--- src/rtl/regfile_arbiter.sv ---
// Two-requester arbiter in front of a register file: combinational grant with
// round-robin tie-break, bounded lock (sticky) ownership, and a registered read-valid.
module regfile_arbiter #(
    parameter int unsigned MAX_HOLD = 8
) (
    input  logic        CLK,
    input  logic        RST_N,
    input  logic        REQ_A,
    input  logic        REQ_B,
    input  logic        LOCK_A,
    input  logic        LOCK_B,
    input  logic        WE_A,
    input  logic        WE_B,
    input  logic [4:0]  DR_A,
    input  logic [4:0]  SR1_A,
    input  logic [4:0]  SR2_A,
    input  logic [4:0]  DR_B,
    input  logic [4:0]  SR1_B,
    input  logic [4:0]  SR2_B,
    input  logic [31:0] WDATA_A,
    input  logic [31:0] WDATA_B,
    output logic        GNT_A,
    output logic        GNT_B,
    output logic        RVALID_A,
    output logic        RVALID_B,
    output logic [31:0] RDATA1,
    output logic [31:0] RDATA2,
    output logic        RegW,
    output logic [4:0]  DR,
    output logic [4:0]  SR1,
    output logic [4:0]  SR2,
    output logic [31:0] Reg_In,
    input  logic [31:0] ReadReg1,
    input  logic [31:0] ReadReg2
);

    localparam logic [7:0] MAX_HOLD_W = 8'(MAX_HOLD);

    typedef enum logic [1:0] {IDLE, OWN_A, OWN_B} state_t;

    state_t     state, state_nxt;
    logic       last_b;
    logic [7:0] hold, hold_nxt;
    logic       sticky_a, sticky_b, win_a, win_b;

    always_comb begin
        sticky_a  = (state == OWN_A) && REQ_A && LOCK_A && (!REQ_B || (hold < MAX_HOLD_W));
        sticky_b  = (state == OWN_B) && REQ_B && LOCK_B && (!REQ_A || (hold < MAX_HOLD_W));
        // On a tie the requester that did not win last time gets the grant.
        win_a     = sticky_a || (!sticky_b && REQ_A && (!REQ_B || last_b));
        win_b     = sticky_b || (!sticky_a && REQ_B && (!REQ_A || !last_b));
        state_nxt = IDLE;
        if (win_a) begin
            state_nxt = OWN_A;
        end else if (win_b) begin
            state_nxt = OWN_B;
        end
        hold_nxt = 8'd0;
        if (sticky_a || sticky_b) begin
            hold_nxt = (hold == 8'hFF) ? hold : hold + 8'd1;
        end
    end

    // Register-file side is forced quiet while reset is held, without waiting for CLK.
    always_comb begin
        GNT_A  = RST_N && win_a;
        GNT_B  = RST_N && win_b;
        RegW   = 1'b0;
        DR     = 5'd0;
        SR1    = 5'd0;
        SR2    = 5'd0;
        Reg_In = 32'd0;
        if (RST_N && win_a) begin
            RegW   = WE_A;
            DR     = DR_A;
            SR1    = SR1_A;
            SR2    = SR2_A;
            Reg_In = WDATA_A;
        end else if (RST_N && win_b) begin
            RegW   = WE_B;
            DR     = DR_B;
            SR1    = SR1_B;
            SR2    = SR2_B;
            Reg_In = WDATA_B;
        end
    end

    always_ff @(posedge CLK or negedge RST_N) begin
        if (!RST_N) begin
            state    <= IDLE;
            last_b   <= 1'b1;
            hold     <= 8'd0;
            RVALID_A <= 1'b0;
            RVALID_B <= 1'b0;
        end else begin
            state    <= state_nxt;
            hold     <= hold_nxt;
            RVALID_A <= win_a;
            RVALID_B <= win_b;
            if (win_a || win_b) begin
                last_b <= win_b;
            end
        end
    end

    // The register file registers its read addresses, so data lines up with RVALID.
    assign RDATA1 = ReadReg1;
    assign RDATA2 = ReadReg2;

endmodule

--- config.mk ---
export PLATFORM = ihp-sg13g2
export DESIGN_NAME = regfile_arbiter
export DESIGN_NICKNAME = d
export VERILOG_FILES = /design/src/rtl/regfile_arbiter.sv
export SDC_FILE = /design/constraint.sdc
export NUM_CORES = 1
export LEC_CHECK = 0
export BUFFER_PORTS_ARGS = -buffer_cell sg13g2_buf_2
export CAP_MARGIN = 20
export CORE_MARGIN = 20
export CORE_UTILIZATION = 39
export DETAILED_ROUTE_END_ITERATION = 7
export PLACE_DENSITY_LB_ADDON = 0.3
export SLEW_MARGIN = 20
export SYNTH_ARGS = -nofsm -noshare
export SYNTH_HDL_FRONTEND = slang
export SYNTH_SLANG_ARGS = --single-unit
--- constraint.sdc ---
create_clock -name CLK -period 1.4 [get_ports CLK]
set_clock_uncertainty 0.2 [all_clocks]
set_input_delay 0.14 -clock CLK [delete_from_list [all_inputs] [get_ports CLK]]
set_output_delay 0.14 -clock CLK [all_outputs]
set_load 0.02 [all_outputs]
# ---- After elaboration in Yosys (flattened, before gate mapping)
# Cells that the tools add are included.
dict set report word_totals {
  register_bits 13
  wordCells 50
  out_inout_bits 116
}
dict set report op_classes {
  order_cmp 1
  n_eq_ne 4
  n_mux 14
  reduce_logical 25
  addsub 1
}
# operator count
set op_table {}
lappend op_table {{two-way mux 32 bit} 2}
lappend op_table {{two-way mux 5 bit} 6}
lappend op_table {{two-way mux 8 bit} 2}
lappend op_table {{logical AND 1 bit} 12}
lappend op_table {{adder 8 x 1 -> 8 bit, second input constant} 1}
lappend op_table {{equality test 8 bit, second input constant} 1}
lappend op_table {{logical OR 1 bit} 8}
lappend op_table {{less-than comparator 8 x 4 -> 1 bit, second input constant} 1}
lappend op_table {{logical NOT 1 bit} 5}
lappend op_table {{two-way mux 2 bit} 2}
lappend op_table {{equality test 2 x 1 -> 1 bit, second input constant} 1}
lappend op_table {{equality test 2 bit, second input constant} 1}
lappend op_table {{two-way mux 1 bit} 2}
lappend op_table {{inequality test 2 bit, second input constant} 1}

# ---- Depth between registers and ports, before layout
# Gate-level depths: netlist of run 1.
dict set report depth {
  depth_word 11
  depth_mapped 7
  ltp_nobuf 4
}

# ---- Least setup slack after synthesis of run 1
# OpenSTA, ideal clock, no wires.
dict set report synth_timing {
  kind {register to output}
  from {reg state[0]}
  to {out Reg_In[20]}
  stages_incl_launch_ff 8
  required_time_ns 1.060
  path_slack_ns 0.029
  arrival_time_ns 1.031
  cell_sequence {dfrbpq_1 nor2b_1 and2_1 buf_2 buf_2 buf_2 a221oi_1 a21o_1}
}
dict set report synth_via {
  elab_chain_len 11
}
# element line
set synth_lines {}
lappend synth_lines {{start: declaration} 41} ;# state_t state, state_nxt;
lappend synth_lines {{start signal: assignment} 96} ;# state <= state_nxt;
lappend synth_lines {{equality test 2 x 1 -> 1 bit} 47} ;# sticky_a = (state == OWN_A) && REQ_A && LOCK_A && (!REQ_B || (hold < MAX_HOLD_W));
lappend synth_lines {{logical AND 1 bit (3 in series)} 47}
lappend synth_lines {{logical NOT 1 bit} 51} ;# win_b = sticky_b || (!sticky_a && REQ_B && (!REQ_A || !last_b));
lappend synth_lines {{logical AND 1 bit (2 in series)} 51}
lappend synth_lines {{logical OR 1 bit} 51}
lappend synth_lines {{logical AND 1 bit} 79} ;# end else if (RST_N && win_b) begin
lappend synth_lines {{two-way mux 32 bit} 79}
lappend synth_lines {{two-way mux 32 bit *} 73} ;# if (RST_N && win_a) begin
lappend synth_lines {{end: declaration} 32} ;# output logic [31:0] Reg_In,
# Mark *: on every way between the ends. The rest lies on a longest branch, timed or not.

# ---- Worst setup path in the final report of run 1
dict set report layout_timing {
  from {reg hold[4]}
  to {out Reg_In[12]}
}
dict set report layout_via {
  elab_chain_len 10
}
# element line
set layout_lines {}
lappend layout_lines {{start: declaration} 43} ;# logic [7:0] hold, hold_nxt;
lappend layout_lines {{start signal: assignment} 97} ;# hold <= hold_nxt;
lappend layout_lines {{less-than comparator 8 x 4 -> 1 bit *} {47, 48}}
lappend layout_lines {{logical OR 1 bit} 47}
lappend layout_lines {{logical AND 1 bit} 47}
lappend layout_lines {{logical NOT 1 bit} 51}
lappend layout_lines {{logical AND 1 bit (2 in series)} 51}
lappend layout_lines {{logical OR 1 bit} 51}
lappend layout_lines {{logical AND 1 bit} 79}
lappend layout_lines {{two-way mux 32 bit} 79}
lappend layout_lines {{two-way mux 32 bit *} 73}
# Marked as above.

==> impl_metrics.yaml, run 1 <==
critical_path:
  critPathKind: "flop to primary output"
  start_kind: "flop"
  critPathArrivalTime_ps: 1350
  cp_max_fo: 8
  crit_required_ps: 1060
  cp-end-kind: "primary output"
placement:
  dp.final_hpwl_mm: 11.70
  port_buffers: 153
  place_congestion: 0.5885
  place_ws_ps: -126.1
  placedCellCount: 509
synth:
  synth_cells: 366
  synth_seq_cells: 11
  synth_warnings: 1
  synth_fp_nets: 532
  yosysSeqAreaShare_pct: 12.77
  ys_types: 24
  synth_area_um2: 4220
  syn_area_per_cell_um2: 11.53
clocking:
  cts_tree: "built"
  clock-sinks: 11
  clkLatencyLatePin_ps: 170
  cts-root-buf: "buf_4"
  clk_pin_slew_ps: 40
  cts_max_level: 1
  cts_buffers: 3
  ctsLongestPathBuffers: 2
worst_hold_path:
  hold_path_class: "input port to primary output"
run:
  max-cap-violations: 0
sta:
  min_period_ps: 1692
  fanout_violations: 0
  worst_pin_slew_ps: 230.5
  worst_slack_ps: -291.9
  setup_viol: 58
  slew_headroom_pct: 90.81
  rsz0062_at_grt: "true"
  clock.fmax_mhz: 591.1
  hold_viol: 0
  setup_tns_ps: -12430
  drv_slew: 0
  fin_crit_sh_pct: 120.9
drt:
  drt-pass1-iter-count: 4
  drtIter0Drc: 192
  wl_mm: 14.44
  route.vias.total: 3210
  drc: 0
  avgViaCountPerCell: 6.138
  ant_nets: 0
  avgRoutedWirePerCell_um: 27.61
floorplanning:
  dieArea_um2: 20740
  start_util_pct: 41.42
  die_w_um: 144.0
  core-area_um2: 10190
  rows: 26
  n_tap_cell: 0
  io_pins: 282
  die_h_um: 144.0
grt:
  grt_use_total_pct: 8.848
  antenna_found_initial: 0
  first_global_vias: 3064
  grt_remaining_overflow: 0
  grt_pass1_wl_mm: 21.42
  grt_max_degree: 9
cells_and_area:
  drive_gt1_share_pct: 42.83
  area_growth_syn_to_layout_pct: 61.09
  nFillCells: 542
  finalNetCount: 690
  antenna_cells: 0
  instances_no_fill: 523
outcome:
  status: "complete, but fails checks"
  violations: "negative setup slack"
power_and_ir_drop:
  power_leakage_nw: 280.5
  irDropWorstVdd_uv: 1536
  p_per_area_nw_per_um2: 224.2
worst max-delay path: stages, from the launching register on:
cell and delay, ps:
dfrbpq_1 190, nor4_2 160, nand4_1 140, buf_4 140, buf_8 90, buf_1 60
a221oi_1 190, a21o_1 140, buf_8 80
final timing paths:
check,startpoint,to,slack [ps],cells past startpoint
min reg2reg,hold[0]$_DFFE_PN0P_,hold[0]$_DFFE_PN0P_,140,1
max,hold[4]$_DFFE_PN0P_,Reg_In[12],-290,8
min,ReadReg1[1],RDATA1[1],80,0
min in group asynchronous,RST_N,state[0]$_DFF_PN0_,290,3
max reg2reg,hold[4]$_DFFE_PN0P_,hold[5]$_DFFE_PN0P_,-110,9
max in group asynchronous,RST_N,hold[7]$_DFFE_PN0P_,650,2
power breakdown:
part,total [mW],internal (mW),switching (mW)
Combinational,0.924,0.535,0.389
Sequential,0.453,0.444,0.00853
Clock,0.147,0.0808,0.0660
Total,1.52,1.06,0.464
metrics by stage:
stage	cell area, um2	hold slack, ps	util, %	total power [mW]
CTS	6610	80.08	64.87	1.478
global route	6799	80.12	66.72	1.592
finish	6799	80.02	66.72	1.524
floorplan	4220	30.47	-	0.9032
detailed placement	5782	80.08	56.75	1.145
global placement	5782	80.08	56.75	1.131
layout by cell type, fill, tap and decap left out:
cell           instances
buf_1                 47
a21o_1                49
nor2_2                 1
nand3_1                3
nor2b_1                3
nand2b_1               1
buf_2                137
and2_2                 1
nand2_1               50
a221oi_1              50
nor4_2                 1
and3_1                51
a21oi_1                1
buf_16                 3
nand2_2                1
and2_1                 5
xnor2_1                3
inv_1                  7
nand4_1                3
a21oi_2                1
dfrbpq_1              11
buf_8                 64
o21ai_1                4
nor2_1                 2
dlygate4sd3_1          1
a22oi_1                7
buf_4                 15
nor3_1                 1
registers in the layout (all words and copies together) (netlist names):
signal    cells
state         1
hold          8
last_b        1
RVALID_B      1
area by class of cell:
cell class	instances	area, um2	share of cell area [%]
multi-input cells	238	2758	40.57
clock buffers	3	43.55	0.6405
flip-flops and latches	11	538.9	7.926
inverters	6	32.66	0.4804
repair buffers	264	3420	50.31
clock inverters	1	5.443	0.08006
cells in the mapped netlist:
| cell type | instances | area, um2 |
|---|---|---|
| a21o_1 | 49 | 622.3 |
| a21oi_1 | 2 | 18.14 |
| a221oi_1 | 50 | 725.8 |
| a22oi_1 | 7 | 75.94 |
| and2_1 | 6 | 54.43 |
| and3_1 | 51 | 647.7 |
| buf_1 | 88 | 638.7 |
| buf_2 | 17 | 154.2 |
| buf_4 | 4 | 58.06 |
| buf_8 | 2 | 47.17 |
| dfrbpq_1 | 11 | 538.9 |
| inv_1 | 6 | 32.66 |
| nand2_1 | 50 | 362.9 |
| nand2_2 | 1 | 10.89 |
| nand2b_1 | 1 | 9.072 |
| nand3_1 | 3 | 27.22 |
| nand4_1 | 3 | 32.66 |
| nor2_1 | 2 | 14.52 |
| nor2_2 | 1 | 10.89 |
| nor2b_1 | 3 | 27.22 |
| nor3_1 | 1 | 9.072 |
| nor4_2 | 1 | 21.77 |
| o21ai_1 | 4 | 36.29 |
| xnor2_1 | 3 | 43.55 |
layer usage:
layer	share of wire, %	wire length (um)	global-route usage, %
Metal2	60	8679	25.56
Metal3	37	5290	11.34
Metal4	3.2	468	0.3742
Metal5	0	0	0
cell families (layout without fill, tap and decap cells):
| kind of cell | Yosys count | in the layout | share of synthesized area [%] |
|---|---|---|---|
| AO/OA/AOI/OAI | 112 | 112 | 35.03 |
| XOR/XNOR | 3 | 3 | 1.032 |
| buffers and inverters | 117 | 274 | 22.06 |
| flip-flops | 11 | 11 | 12.77 |
| AND/OR/NAND/NOR | 123 | 123 | 29.11 |
timing repair:
action / in CTS / in global routing
resized for setup: 64 / 16
hold endpoints to repair: 1 / 0
hold buffers: 1 / 0
setup buffers: 6 / 3
pin swaps: 46 / 16
endpoints found under the setup margin: 50 / 58
Note: power is estimated with default switching activity, not from simulation.
==> run 2: changes to the inputs <==
- clock period: 1.4 -> 1.9 ns (I/O delays scaled with it)
==> impl_metrics.yaml, run 2 (synthesis results as in run 1) <==
floorplanning:
  start_util_pct: 41.42
  die_w_um: 144.0
  core-area_um2: 10190
  rows: 26
  die_h_um: 144.0
  io_pins: 282
  n_tap_cell: 0
  dieArea_um2: 20740
cells_and_area:
  final_common_cell: "buf_2"
  largest-register: "hold"
  design_area_um2: 5469
  instances_no_fill: 494
  regArea_um2: 542.5
  largest_reg_flops: 8
  drive_gt1_share_pct: 36.23
  antenna_cells: 0
  area_growth_syn_to_layout_pct: 29.58
  finalNetCount: 661
  multi_input_comb_area_um2: 2751
  mostFrequentLayoutCells: "165 x buf_2, 63 x buf_1, 51 x and3_1, 50 x nand2_1, 50 x a221oi_1"
  nFillCells: 641
drt:
  ant_nets: 0
  drc: 0
  wl_mm: 13.46
  drt-pass1-iter-count: 4
  avgViaCountPerCell: 6.130
  avgRoutedWirePerCell_um: 27.24
  drtIter0Drc: 245
  route.vias.total: 3028
grt:
  antenna_found_initial: 0
  first_global_vias: 2907
  grt_pass1_wl_mm: 19.79
  grt_remaining_overflow: 0
  grt_max_degree: 9
  grt_use_total_pct: 8.196
power_and_ir_drop:
  power.switching_uw: 310.0
  intPower_uw: 613.7
  seqPwrFrac_pct: 36.1
  power_leakage_nw: 323.5
  irDropWorstVdd_uv: 1627
  p_per_area_nw_per_um2: 169.0
  pwr-share-comb_pct: 51.7
  sw_frac_of_total_pct: 33.55
  clkPwrFrac_pct: 12.1
critical_path:
  cp_max_fo: 8
  crit_required_ps: 1510
  cp-end-kind: "primary output"
  critPathArrivalTime_ps: 1430
  critPathKind: "flop to primary output"
  start_kind: "flop"
placement:
  place_congestion: 0.5807
  placedCellCount: 488
  dp.final_hpwl_mm: 11.37
  port_buffers: 153
  dpl_cell_area_um2: 5340
worst_hold_path:
  hold_path_class: "input port to async pin"
sta:
  worst_pin_slew_ps: 380.0
  drv_slew: 0
  clock.fmax_mhz: 549.0
  min_period_ps: 1822
  fin_hold_ws_ps: 48.67
  fin_crit_sh_pct: 95.87
  fanout_violations: 0
  hold_viol: 0
  slew_headroom_pct: 84.85
  rsz0062_at_grt: "true"
  setup_viol: 0
run:
  max-cap-violations: 0
clocking:
  cts_tree: "built"
  clock-sinks: 11
  ctsLongestPathBuffers: 2
  clk_pin_slew_ps: 50
  cts-root-buf: "buf_4"
  cts_max_level: 1
  cts_buffers: 3
  clkLatencyLatePin_ps: 170
outcome:
  status: "finished, final reports clean"
[run 2: path summary, 6_finish.rpt]
| check | to | cells after the start | startpoint | slack (ps) |
|---|---|---|---|---|
| worst max register to register | hold[3]$_DFFE_PN0P_ | 5 | hold[5]$_DFFE_PN0P_ | 370 |
| worst max-delay path | Reg_In[25] | 7 | hold[5]$_DFFE_PN0P_ | 80 |
| max in group asynchronous | hold[0]$_DFFE_PN0P_ | 3 | RST_N | 1100 |
| min in group CLK | last_b$_DFFE_PN1P_ | 3 | REQ_B | 80 |
| worst min register to register | hold[7]$_DFFE_PN0P_ | 2 | hold[7]$_DFFE_PN0P_ | 130 |
| worst min-delay path | hold[3]$_DFFE_PN0P_ | 1 | RST_N | 50 |
[run 2: cell type report]
class	count	area share (%)
inverter	6	0.5972
timing repair buffer	235	38.29
sequential	11	9.920
clock buffer	3	0.7963
clock inverter	1	0.09954
multi-input combinational	238	50.30
[run 2: metrics by stage]
| stage | power (mW) | setup TNS (ps) | utilization, % | setup WS (ps) |
|---|---|---|---|---|
| floorplan | 0.6655 | 0 | - | 478.7 |
| global placement | 0.7961 | 0 | 52.40 | 231.3 |
| detailed placement | 0.8046 | 0 | 52.40 | 218.7 |
| CTS | 0.9166 | 0 | 53.04 | 17.20 |
| global route | 0.9713 | -16.08 | 53.67 | -6.141 |
| finish | 0.9239 | 0 | 53.67 | 78.44 |
[run 2: repair_timing]
item                                   CTS  global route
setup buffers                            0             1
hold buffers                             1             0
setup endpoints to repair                0            43
resized for setup                        0            13
endpoints found under the hold margin    1             0
[run 2: routing by layer]
metal	up-vias	wire [um]	track usage [%]
Metal1	1539	-	-
Metal2	1383	8092	22.96
Metal3	106	5032	11.02
Metal4	0	332	0.3742
Metal5	-	0	0
[run 2: power by group through the flow]
| stage | Sequential, mW | Combinational [mW] | Clock [mW] |
|---|---|---|---|
| 6_report | 0.334 | 0.478 | 0.112 |
| 5_1_grt | 0.334 | 0.514 | 0.123 |
| 4_1_cts | 0.333 | 0.470 | 0.113 |
| 3_5_place_dp | 0.337 | 0.467 | 0 |
| 3_3_place_gp | 0.337 | 0.459 | 0 |
| 2_1_floorplan | 0.339 | 0.327 | 0 |
[run 2: critical path, stage by stage, from the launching register on]
cell	delay, ps
dfrbpq_1	210
nor4_2	180
nand4_1	200
nand2_2	140
buf_1	120
buf_1	160
a21o_1	150
buf_2	100
